--- src/rtl/uart_bus_slave.sv ---
// Memory-mapped UART: DATA/STATUS registers on the CPU data bus, 4-entry TX FIFO,
// 8N1 transmitter and receiver sharing a single clock-derived baud divisor.
module uart_bus_slave #(
    parameter int unsigned CLK_FREQ = 50000000,
    parameter int unsigned BAUD     = 9600
) (
    input  logic        clk,
    input  logic        rst,
    input  logic        bus_ce_i,
    input  logic        bus_we_i,
    input  logic [31:0] bus_addr_i,
    input  logic [3:0]  bus_sel_i,
    input  logic [31:0] bus_data_i,
    output logic [31:0] bus_data_o,
    output logic        txd,
    input  logic        rxd
);

    localparam int unsigned DIV     = CLK_FREQ / BAUD;
    localparam int unsigned CW      = (DIV > 1) ? $clog2(DIV) : 1;
    localparam logic [CW-1:0] DIV_M1  = CW'(DIV - 1);
    localparam logic [CW-1:0] HALF_M1 = CW'((DIV >= 2) ? (DIV / 2 - 1) : 0);

    localparam logic [31:0] ADDR_DATA   = 32'hBFD0_03F8;
    localparam logic [31:0] ADDR_STATUS = 32'hBFD0_03FC;

    localparam logic [1:0] S_IDLE  = 2'd0;
    localparam logic [1:0] S_START = 2'd1;
    localparam logic [1:0] S_DATA  = 2'd2;
    localparam logic [1:0] S_STOP  = 2'd3;

    logic          sel_data, sel_status, data_read;
    logic          push_req, push_ok, tx_pop, tx_not_full;
    logic [7:0]    fifo_mem [4];
    logic [1:0]    wr_ptr, rd_ptr;
    logic [2:0]    fifo_count;

    logic [1:0]    tx_state;
    logic [CW-1:0] tx_cnt;
    logic [2:0]    tx_bit;
    logic [7:0]    tx_shift;

    logic          rx_s1, rx_s2;
    logic [1:0]    rx_state;
    logic [CW-1:0] rx_cnt;
    logic [2:0]    rx_bit;
    logic [7:0]    rx_shift;
    logic [7:0]    rx_byte;
    logic          rx_valid;

    logic          unused_bits;
    assign unused_bits = ^{bus_sel_i[3:1], bus_data_i[31:8]};

    assign sel_data    = bus_ce_i && (bus_addr_i == ADDR_DATA);
    assign sel_status  = bus_ce_i && (bus_addr_i == ADDR_STATUS);
    assign data_read   = sel_data && !bus_we_i;
    assign tx_not_full = (fifo_count != 3'd4);
    assign tx_pop      = (tx_state == S_IDLE) && (fifo_count != 3'd0);
    assign push_req    = sel_data && bus_we_i && bus_sel_i[0];
    // A full FIFO still accepts a push when the transmitter pops in the same cycle.
    assign push_ok     = push_req && (tx_not_full || tx_pop);

    always_comb begin
        bus_data_o = '0;
        if (bus_ce_i && !bus_we_i) begin
            if (sel_data)
                bus_data_o = {24'b0, rx_byte};
            else if (sel_status)
                bus_data_o = {30'b0, rx_valid, tx_not_full};
        end
    end

    always_ff @(posedge clk) begin
        if (!rst && push_ok)
            fifo_mem[wr_ptr] <= bus_data_i[7:0];
    end

    always_ff @(posedge clk) begin
        if (rst) begin
            wr_ptr     <= '0;
            rd_ptr     <= '0;
            fifo_count <= '0;
        end else begin
            if (push_ok)
                wr_ptr <= wr_ptr + 2'd1;
            if (tx_pop)
                rd_ptr <= rd_ptr + 2'd1;
            case ({push_ok, tx_pop})
                2'b10:   fifo_count <= fifo_count + 3'd1;
                2'b01:   fifo_count <= fifo_count - 3'd1;
                default: fifo_count <= fifo_count;
            endcase
        end
    end

    always_ff @(posedge clk) begin
        if (rst) begin
            tx_state <= S_IDLE;
            tx_cnt   <= '0;
            tx_bit   <= '0;
            tx_shift <= '0;
            txd      <= 1'b1;
        end else begin
            // txd is registered from the current state, so the line lags the FSM by one cycle.
            case (tx_state)
                S_START: txd <= 1'b0;
                S_DATA:  txd <= tx_shift[tx_bit];
                default: txd <= 1'b1;
            endcase
            case (tx_state)
                S_IDLE: begin
                    if (tx_pop) begin
                        tx_shift <= fifo_mem[rd_ptr];
                        tx_state <= S_START;
                        tx_cnt   <= DIV_M1;
                    end
                end
                S_START: begin
                    if (tx_cnt == '0) begin
                        tx_state <= S_DATA;
                        tx_cnt   <= DIV_M1;
                        tx_bit   <= '0;
                    end else
                        tx_cnt <= tx_cnt - CW'(1);
                end
                S_DATA: begin
                    if (tx_cnt == '0) begin
                        tx_cnt <= DIV_M1;
                        if (tx_bit == 3'd7)
                            tx_state <= S_STOP;
                        else
                            tx_bit <= tx_bit + 3'd1;
                    end else
                        tx_cnt <= tx_cnt - CW'(1);
                end
                default: begin
                    if (tx_cnt == '0) begin
                        tx_state <= S_IDLE;
                        tx_cnt   <= DIV_M1;
                    end else
                        tx_cnt <= tx_cnt - CW'(1);
                end
            endcase
        end
    end

    always_ff @(posedge clk) begin
        if (rst) begin
            rx_s1    <= 1'b1;
            rx_s2    <= 1'b1;
            rx_state <= S_IDLE;
            rx_cnt   <= '0;
            rx_bit   <= '0;
            rx_shift <= '0;
            rx_byte  <= '0;
            rx_valid <= 1'b0;
        end else begin
            rx_s1 <= rxd;
            rx_s2 <= rx_s1;
            // A completing byte below overrides this clear when both land on one edge.
            if (data_read)
                rx_valid <= 1'b0;
            case (rx_state)
                S_IDLE: begin
                    if (!rx_s2) begin
                        rx_state <= S_START;
                        rx_cnt   <= HALF_M1;
                    end
                end
                S_START: begin
                    if (rx_cnt == '0) begin
                        rx_cnt   <= DIV_M1;
                        rx_bit   <= '0;
                        rx_state <= rx_s2 ? S_IDLE : S_DATA;
                    end else
                        rx_cnt <= rx_cnt - CW'(1);
                end
                S_DATA: begin
                    if (rx_cnt == '0) begin
                        rx_shift <= {rx_s2, rx_shift[7:1]};
                        rx_cnt   <= DIV_M1;
                        if (rx_bit == 3'd7)
                            rx_state <= S_STOP;
                        else
                            rx_bit <= rx_bit + 3'd1;
                    end else
                        rx_cnt <= rx_cnt - CW'(1);
                end
                default: begin
                    if (rx_cnt == '0) begin
                        if (rx_s2) begin
                            rx_byte  <= rx_shift;
                            rx_valid <= 1'b1;
                        end
                        rx_state <= S_IDLE;
                        rx_cnt   <= DIV_M1;
                    end else
                        rx_cnt <= rx_cnt - CW'(1);
                end
            endcase
        end
    end

endmodule

--- config.mk ---
export PLATFORM = ihp-sg13g2
export DESIGN_NAME = uart_bus_slave
export DESIGN_NICKNAME = d
export VERILOG_FILES = /design/src/rtl/uart_bus_slave.sv
export SDC_FILE = /design/constraint.sdc
export NUM_CORES = 1
export LEC_CHECK = 0
export BUFFER_PORTS_ARGS = -buffer_cell sg13g2_buf_1
export CAP_MARGIN = 10
export CELL_PAD_IN_SITES_DETAIL_PLACEMENT = 1
export CELL_PAD_IN_SITES_GLOBAL_PLACEMENT = 1
export CORE_MARGIN = 20
export CORE_UTILIZATION = 45
export CTS_CLUSTER_SIZE = 8
export DETAILED_ROUTE_END_ITERATION = 6
export GPL_TIMING_DRIVEN = 0
export HOLD_SLACK_MARGIN = 0.05
export PLACE_DENSITY_LB_ADDON = 0.1
export SLEW_MARGIN = 20
export SYNTH_ARGS = -nofsm -noshare
export SYNTH_HDL_FRONTEND = slang
export SYNTH_SLANG_ARGS = --single-unit
--- constraint.sdc ---
create_clock -name clk -period 1.6 [get_ports clk]
set_clock_uncertainty 0.2 [all_clocks]
set_input_delay 0.16 -clock clk [delete_from_list [all_inputs] [get_ports clk]]
set_output_delay 0.16 -clock clk [all_outputs]
set_load 0.05 [all_outputs]
==> flow_summary.yaml, run 1 <==
clock_network:
  htreeDepth: 4
  clk_pin_slew_worst_paths_ns: 0.03
  cts_root_buf: "buf_8"
  max-clock-path-buffers: 2
  clk_latency_ns: 0.31
  cts_num_sinks: 103
  cts_buffers: 17
  cts_tree: "done"
critical_path:
  cp_top_family: "simple AND/OR/NAND/NOR gates"
  crit_fanout: 8
  slowest_delay_ns: 0.19
  cp_slowest_cell: "dfrbpq_1"
  cp_num_buf_inv: 3
  worstSetupPathType: "reg2reg"
  worst-path-stages: 8
  cp.required_ns: 1.57
  crit_chain: "buf_8, buf_1, or2_2, nand4_1, buf_4, or3_1, mux2_1, a21oi_2"
  cp-end-kind: "flop"
  reg2reg_depth: 8
  crit_path_start_kind: "flop"
  cp.arrival_ns: 1.51
layout:
  drive_above_1_share_pct: 9.78
  diodes: 0
  filler_cell_count: 1396
  fin_nets: 894
  syn_to_final_growth_pct: 29.9
  stdcell_area_sq_um: 13000
  fin_util_pct: 60.7
place:
  dp_hpwl_um: 15800
  io_buffers: 52
  routabilityCongestion: 0.587
  placed_area_sq_um: 11400
outcome:
  violations: "fanout limit"
  outcome: "complete, but fails checks"
drt:
  viasPerCell: 5.60
  wl_um: 21500
  drc: 0
  vias: 4637
  first_iter_violations: 228
  firstDrtPassIters: 5
  final_antenna_net_count: 0
  wl_per_cell_um: 26.0
power_and_ir_drop:
  power_per_cell_area_nw_per_um2: 559
  total_leakage_power_nw: 515
  ir_drop_mv: 46.9
die:
  num_io_pins: 106
  start_util_pct: 46.8
  row_count: 38
  core-area_sq_um: 21400
  die_width_um: 189
  fp.dieH_um: 189
  taps: 0
  dieArea_sq_um: 35700
synthesis:
  synth_area_per_cell_sq_um: 17.7
  synth_ff_type: "dfrbpq_1"
  postSynthCellCount: 565
  yosys_warnings: 1
  syn_area_sq_um: 10000
  synth_top_area_share_pct: 50.5
  synth-seq-area-share_pct: 50.5
  yosys.area.top_type: "dfrbpq_1"
  synth_commonest_cells: "dfrbpq_1 (103), a21oi_1 (52), buf_1 (48)"
  synth_area_leaders: "dfrbpq_1 (50%), mux2_1 (8.0%), a21oi_1 (4.7%)"
  yosysUniqueCellTypes: 38
  yosysMostFrequentCell: "dfrbpq_1"
  synth_seq_cells: 103
sta:
  relSlewSlack_pct: 85.1
  drv_fanout: 1
  maxSlewViolCount: 0
  fin_crit_ns: 1.53
  finalSetupViolations: 0
  timing.hold.ws_ns: 0.0913
  rsz0062_at_grt: "true"
  hold_violations: 0
  tightest_slew_ns: 0.374
  setup_tns_ns: 0
  fmax_ghz: 0.653
  fin_crit_sh_pct: 95.8
global_routing:
  grt_util_all_layers_pct: 8.07
  grt_pass1_vias: 4838
  grt_max_degree: 17
  grt_pass1_wl_um: 33100
  antenna_found_initial: 0
  grt.overflow.total: 0
run:
  drv_cap: 0
min_path:
  holdPathStages: 6
  min_path_type: "in2reg"
per-stage QoR:
stage,power (W),instances,worst slack (ns)
finish,0.00726,828,0.0678
global route,0.00750,828,-0.0183
CTS,0.00719,809,0.000375
detailed placement,0.00482,763,-0.512
global placement,0.00474,742,-0.396
floorplan,0.00454,690,0.0724
power by group:
group	internal [W]	switching, W
clock network	0.00152	0.000778
registers	0.00368	0.0000867
logic	0.000467	0.000728
routing by layer:
metal   share of wire (%)  wire (um)  global-route usage [%]  vias up
Metal5                  0          0                       0        -
Metal4               0.77        165                       0        0
Metal3                 42       9120                    12.1       50
Metal2                 57      12200                    21.2     2137
Metal1                  -          -                       -     2450
placed cells by master, fill, tap and decap left out, types with 2 or more instances in the layout:
master,count
nor2_2,6
dfrbpq_1,102
nand3_1,18
buf_16,16
xor2_1,4
nor2b_1,8
nand4_1,16
tiehi,103
nand2_1,43
a21o_1,4
mux2_1,44
nand2b_1,19
or3_1,2
nand2_2,2
a21oi_1,52
inv_1,24
nor4_2,10
and4_1,5
and3_1,4
nor4_1,9
nor2_1,28
nor3_2,3
xnor2_1,3
dlygate4sd3_1,11
nor3_1,12
nand3b_1,6
tielo,24
buf_8,17
and2_1,25
buf_4,9
buf_1,128
o21ai_1,29
mux4_1,10
a22oi_1,3
or2_1,6
a221oi_1,3
buf_2,12
worst paths after layout:
kind                  start            end  slack (ns)
max             rx_state[1]     rx_cnt[11]        0.07
min          bus_addr_i[18]  fifo_count[1]        0.09
max reg2reg     rx_state[1]     rx_cnt[11]        0.07
min reg2reg           rx_s1          rx_s2        0.09
layout make-up:
cell class | count | area, sq um | share of cell area [%]
plain buffers | 58 | 591 | 4.56
clock buffers | 17 | 749 | 5.77
clock inverters | 9 | 49.0 | 0.377
inverters | 15 | 81.6 | 0.629
multi-input cells | 380 | 4390 | 33.8
flip-flops and latches | 103 | 5050 | 38.9
tie cells | 127 | 922 | 7.10
repair buffers | 119 | 1150 | 8.85
timing repair:
action | in CTS | in global routing
hold buffers | 12 | 0
gates cloned | 0 | 0
setup buffers | 11 | 23
gates resized for setup | 26 | 37
endpoints found under the setup margin | 88 | 77
hold endpoints to repair | 37 | 0
pin swaps | 7 | 24
registers in the layout (all words and copies together), names as in the netlist, 3 cells and up:
register and cells:
rx_shift 8, fifo_count 3, rx_byte 8, tx_bit 3, fifo_mem 32, tx_shift 8, rx_cnt 13, rx_bit 3
tx_cnt 13
logic make-up after synthesis:
family | Yosys count | synth area share [%]
multiplexers | 55 | 12.0
XOR/XNOR | 7 | 1.02
AO/OA/AOI/OAI | 92 | 8.76
AND/OR/NAND/NOR | 226 | 20.9
buffers and inverters | 80 | 6.73
other | 2 | 0.145
flip-flops | 103 | 50.5
tightest hold or removal path: cells and delay by family:
kind	cells	cell delay, ns
AO/OA/AOI/OAI	1	0.09
buffers and inverters	1	0.05
AND/OR/NAND/NOR	4	0.23
(Power assumes the default switching activity.)
==> inputs of run 2 (changes only) <==
--- a/config.mk
+++ b/config.mk
@@ -16,6 +16,7 @@
 export GPL_TIMING_DRIVEN = 0
 export HOLD_SLACK_MARGIN = 0.05
 export PLACE_DENSITY_LB_ADDON = 0.1
+export REMOVE_ABC_BUFFERS = 1
 export SLEW_MARGIN = 20
 export SYNTH_ARGS = -nofsm -noshare
 export SYNTH_HDL_FRONTEND = slang
==> flow_summary.yaml, run 2 (synthesis results as in run 1) <==
outcome:
  outcome: "complete, but fails checks"
  violations: "fanout limit"
critical_path:
  cp-end-kind: "flop"
  reg2reg_depth: 7
  crit_path_start_kind: "flop"
  r2r_start: "rx_cnt[1]"
  worstSetupPathType: "reg2reg"
  r2r_end: "rx_cnt[12]"
  cp.required_ns: 1.58
  r2r_slack_ns: 0.05
  crit_fanout: 5
  cp.arrival_ns: 1.53
clock_network:
  clk_latency_ns: 0.30
  htreeDepth: 4
  clk_pin_slew_worst_paths_ns: 0.03
  cts_tree: "done"
  cts_root_buf: "buf_8"
  cts_num_sinks: 103
  cts_buffers: 17
  max-clock-path-buffers: 2
global_routing:
  grt_max_degree: 17
  grt_util_all_layers_pct: 7.59
  antenna_found_initial: 0
  grt_pass1_wl_um: 31600
  grt.overflow.total: 0
  grt_pass1_vias: 4725
sta:
  relSlewSlack_pct: 85.7
  finalSetupViolations: 0
  hold_violations: 0
  setup_tns_ns: 0
  timing.hold.ws_ns: 0.0859
  fmax_ghz: 0.646
  tightest_slew_ns: 0.359
  drv_fanout: 1
  fin_crit_sh_pct: 96.7
  fin_crit_ns: 1.55
  maxSlewViolCount: 0
power_and_ir_drop:
  p_int_w: 0.00566
  total_leakage_power_nw: 545
  ir_drop_mv: 13.2
  pwr-share-seq_pct: 52.4
  pwr-share-comb_pct: 15.9
  swShare_pct: 21.5
  power_per_cell_area_nw_per_um2: 572
  pwr-share-clk_pct: 31.7
  p_sw_w: 0.00155
drt:
  wl_um: 20200
  wl_metal3_um: 8070
  viasPerCell: 5.73
  firstDrtPassIters: 4
  final_antenna_net_count: 0
  dr_wl_metal4_um: 574
  wl_per_cell_um: 25.7
  first_iter_violations: 251
  drc: 0
  vias: 4497
  routedLengthmetal2_um: 11500
layout:
  fin_util_pct: 59.0
  regMostFlops: "fifo_mem"
  largest_register_ffs: 32
  multi_input_area_sq_um: 4410
  filler_cell_count: 1372
  top_regs: "fifo_mem (32), rx_cnt (13), tx_cnt (13)"
  final_common_cell: "tiehi"
  syn_to_final_growth_pct: 26.1
  drive_above_1_share_pct: 10.6
  fin_nets: 851
  diodes: 0
  seq_area_sq_um: 5050
  mostFrequentLayoutCells: "tiehi (103), dfrbpq_1 (100), buf_1 (93), a21oi_1 (51), mux2_1 (44)"
die:
  fp.dieH_um: 189
  dieArea_sq_um: 35700
  core-area_sq_um: 21400
  row_count: 38
  start_util_pct: 46.8
  num_io_pins: 106
  die_width_um: 189
  taps: 0
min_path:
  hp-start: "rx_s1"
  min_to: "rx_s2"
  min_path_type: "reg2reg"
  holdPathStages: 1
place:
  dp_hpwl_um: 14700
  io_buffers: 54
  routabilityCongestion: 0.518
run:
  drv_cap: 0
==> run 2: cell count changes in the layout (fill, tap and decap cells not counted), moves of 3 or more <==
cell    change
buf_4       -4
buf_8       -3
buf_1      -35
and4_2      +3
and4_1      -3
==> run 2: cell type report <==
class	count	share of cell area, %
Clock buffer	17	5.94
Clock inverter	9	0.388
Inverter	15	0.662
Multi-Input combinational cell	380	34.9
Sequential cell	103	40.1
Tie cell	127	7.31
Timing Repair Buffer	134	10.7
==> run 2: how the worst max path moves through the flow <==
stage                     cells after the start        endpoint        start  slack [ns]
final                                         7      rx_cnt[12]    rx_cnt[1]        0.05
after global routing                          7      rx_cnt[12]    rx_cnt[1]       -0.03
after CTS                                     9  fifo_mem[2][5]  tx_state[1]       0.005
after detailed placement                     10  fifo_mem[2][5]          rst       -1.47
after global placement                        5  fifo_mem[2][3]          rst       -1.97
after floorplan                               5  fifo_mem[2][0]  tx_state[1]       -0.28
==> run 2: power by group through the flow <==
stage | Clock [W] | Sequential, W | Combinational, W
after floorplan | 0 | 0.00380 | 0.000646
after global placement | 0 | 0.00381 | 0.000850
after detailed placement | 0 | 0.00380 | 0.000924
after CTS | 0.00233 | 0.00378 | 0.00102
after global routing | 0.00242 | 0.00379 | 0.00126
final | 0.00229 | 0.00378 | 0.00115
==> run 2: metrics by stage <==
stage          total power [W]  instances  worst slack, ns  area, sq um
2_1_floorplan          0.00445        625           -0.283        10300
3_3_place_gp           0.00466        679            -1.97        10700
3_5_place_dp           0.00473        709            -1.47        10900
4_1_cts                0.00712        764          0.00467        12300
5_1_grt                0.00747        785          -0.0327        12600
6_report               0.00721        785           0.0520        12600
==> run 2: worst max-delay path: stages, from the launching register on <==
cell and delay, ns:
dfrbpq_2 0.20, nor4_2 0.25, buf_1 0.14, nand4_1 0.12, buf_2 0.12, nor4_1 0.15, mux2_1 0.20, nor2_1 0.05
==> run 2: timing repair <==
item,4_1_cts,5_1_grt
pin swaps,13,11
setup buffers,18,22
resized for setup,35,33
setup endpoints to repair,82,66
hold endpoints to repair,39,0
hold buffers,12,0
==> run 2: layer usage <==
metal	global-route usage, %	share of wire [%]
Metal2	20.5	57
Metal3	10.9	40
Metal4	0.0622	2.8
Metal5	0	0.0050
==> inputs of run 3 (changes only) <==
--- a/config.mk
+++ b/config.mk
@@ -5,12 +5,13 @@
 export SDC_FILE = /design/constraint.sdc
 export NUM_CORES = 1
 export LEC_CHECK = 0
-export BUFFER_PORTS_ARGS = -buffer_cell sg13g2_buf_1
+export ABC_AREA = 1
+export BUFFER_PORTS_ARGS = -buffer_cell sg13g2_buf_4
 export CAP_MARGIN = 10
 export CELL_PAD_IN_SITES_DETAIL_PLACEMENT = 1
 export CELL_PAD_IN_SITES_GLOBAL_PLACEMENT = 1
 export CORE_MARGIN = 20
-export CORE_UTILIZATION = 45
+export CORE_UTILIZATION = 44
 export CTS_CLUSTER_SIZE = 8
 export DETAILED_ROUTE_END_ITERATION = 6
 export GPL_TIMING_DRIVEN = 0
==> flow_summary.yaml, run 3 <==
outcome:
  outcome: "complete, but fails checks"
  violations: "fanout limit, setup timing"
clock_network:
  cts_root_buf: "buf_8"
  clk_latency_ns: 0.30
  cts_tree: "done"
  clk_pin_slew_worst_paths_ns: 0.03
  htreeDepth: 4
  cts_num_sinks: 103
  max-clock-path-buffers: 2
  cts_buffers: 17
layout:
  stdcell_area_sq_um: 13600
  mostFrequentLayoutCells: "tiehi (103), dfrbpq_1 (95), nand2_1 (85), inv_1 (77), o21ai_1 (77)"
  drive_above_1_share_pct: 23.2
  syn_to_final_growth_pct: 40.8
  diodes: 0
  regMostFlops: "fifo_mem"
  final_cells: 954
  fin_nets: 1020
  top_regs: "fifo_mem (32), rx_cnt (13), tx_cnt (13)"
  largest_register_ffs: 32
  final_common_cell: "tiehi"
critical_path:
  cp-end-kind: "flop"
  r2r_end: "tx_bit[1]"
  worstSetupPathType: "reg2reg"
  crit_fanout: 3
  crit_path_start_kind: "flop"
  r2r_slack_ns: -0.14
  r2r_start: "tx_cnt[0]"
  cp.required_ns: 1.57
  cp.arrival_ns: 1.71
  reg2reg_depth: 12
die:
  start_util_pct: 45.7
  core-area_sq_um: 21200
  row_count: 38
  num_io_pins: 106
  fp.dieH_um: 188
  dieArea_sq_um: 35500
  taps: 0
  die_width_um: 188
synthesis:
  yosys.area.top_type: "dfrbpq_1"
  synth_area_leaders: "dfrbpq_1 (52%), nand2_1 (9.1%), o21ai_1 (7.2%)"
  synth_top_area_share_pct: 52.0
  synth_ff_type: "dfrbpq_1"
  yosysUniqueCellTypes: 32
  yosys_warnings: 1
  synth_commonest_cells: "nand2_1 (121), dfrbpq_1 (103), o21ai_1 (77)"
  syn_area_sq_um: 9700
  postSynthCellCount: 673
  synth-seq-area-share_pct: 52.0
  yosysMostFrequentCell: "nand2_1"
  synth_area_per_cell_sq_um: 14.4
  synth_seq_cells: 103
global_routing:
  grt_max_degree: 17
  grt.overflow.total: 0
  grt_pass1_vias: 5272
  antenna_found_initial: 0
  grt_util_all_layers_pct: 8.55
  grt_pass1_wl_um: 35300
sta:
  fin_crit_sh_pct: 109
  rsz0062_at_grt: "true"
  finalSetupViolations: 40
  fmax_ghz: 0.576
  layout_setup_ws_ns: -0.137
  timing.hold.ws_ns: 0.0715
  relSlewSlack_pct: 89.2
  maxSlewViolCount: 0
  tightest_slew_ns: 0.270
  drv_fanout: 1
  hold_violations: 0
  setup_tns_ns: -2.15
  fin_crit_ns: 1.74
power_and_ir_drop:
  p_int_w: 0.00715
  pwr-share-seq_pct: 42.8
  pwr-share-comb_pct: 34.9
  pwr-share-clk_pct: 22.4
  total_leakage_power_nw: 465
  ir_drop_mv: 15.6
  p_sw_w: 0.00311
  power_per_cell_area_nw_per_um2: 752
  swShare_pct: 30.3
place:
  dp_hpwl_um: 15400
  dp_slack_ns: -0.706
  dp_cells: 842
  routabilityCongestion: 0.541
  placed_area_sq_um: 11300
  io_buffers: 54
drt:
  viasPerCell: 5.35
  first_iter_violations: 274
  wl_per_cell_um: 24.6
  wl_um: 23400
  final_antenna_net_count: 0
  vias: 5104
  firstDrtPassIters: 4
  drc: 0
min_path:
  holdPathStages: 1
  min_path_type: "reg2reg"
  min_to: "rx_s2"
  hp-start: "rx_s1"
run:
  drv_cap: 0
## run 3: final cells by class
| class | count | area [sq um] |
|---|---|---|
| timing repair buffer | 177 | 2200 |
| sequential | 103 | 5060 |
| tie | 127 | 922 |
| multi-input combinational | 445 | 4220 |
| fill | 1400 | 7590 |
| inverter | 76 | 454 |
| clock buffer | 17 | 749 |
| clock inverter | 9 | 49.0 |
## run 3: worst max-delay path, cell delays in order, from the launching register on
cell      delay [ns]
dfrbpq_2        0.19
nor2_2          0.07
nand3_1         0.12
nor3_2          0.10
buf_1           0.11
nand3_1         0.12
nor3_2          0.12
nand3_1         0.18
inv_1           0.11
nand2_2         0.07
nor2_2          0.07
nor2_1          0.05
nor2_1          0.08
## run 3: how the worst max path moves through the flow
| stage | slack, ns | endpoint | from | depth (start not counted) |
|---|---|---|---|---|
| after global placement | -0.86 | fifo_mem[1][1] | rst | 4 |
| after detailed placement | -0.71 | rx_byte[7] | rx_cnt[0] | 12 |
| after CTS | -0.11 | rx_byte[1] | rx_cnt[1] | 13 |
| after global routing | -0.32 | tx_bit[2] | tx_cnt[0] | 11 |
| after floorplan | -0.19 | fifo_count[2] | tx_state[0] | 9 |
| final | -0.14 | tx_bit[1] | tx_cnt[0] | 12 |
## run 3: timing repair
item,4_1_cts,5_1_grt
pin swaps,31,36
hold endpoints to repair,41,0
endpoints found under the setup margin,97,93
setup buffers,70,25
hold buffers,12,0
resized for setup,103,69
## run 3: power groups by stage
stage / registers (W) / clock network, W / logic, W
final: 0.00439 / 0.00229 / 0.00358
after global routing: 0.00443 / 0.00242 / 0.00393
after CTS: 0.00437 / 0.00233 / 0.00322
after detailed placement: 0.00439 / 0 / 0.00236
after global placement: 0.00443 / 0 / 0.00205
after floorplan: 0.00438 / 0 / 0.00161
## run 3: metrics by stage
stage | total power (W) | util, %
floorplan | 0.00599 | -
global placement | 0.00648 | 51.9
detailed placement | 0.00674 | 53.2
CTS | 0.00992 | 62.1
global route | 0.0108 | 64.3
finish | 0.0103 | 64.3
## run 3: logic make-up after synthesis
logic type / count (synthesis) / synth area share (%)
AOI/OAI and AO/OA: 156 / 14.7
xor gates and xnor gates: 7 / 1.05
buffers and inverters: 123 / 8.14
DFF: 103 / 52.0
other: 2 / 0.150
and+or+nand+nor: 282 / 23.9
## run 3: layer usage
layer   wire [um]  global-route usage (%)  up-vias
Metal1          -                       -     2691
Metal2      14700                    24.0     2331
Metal3       8250                    11.5       78
Metal4        448                   0.150        4
Metal5          8                       0        -
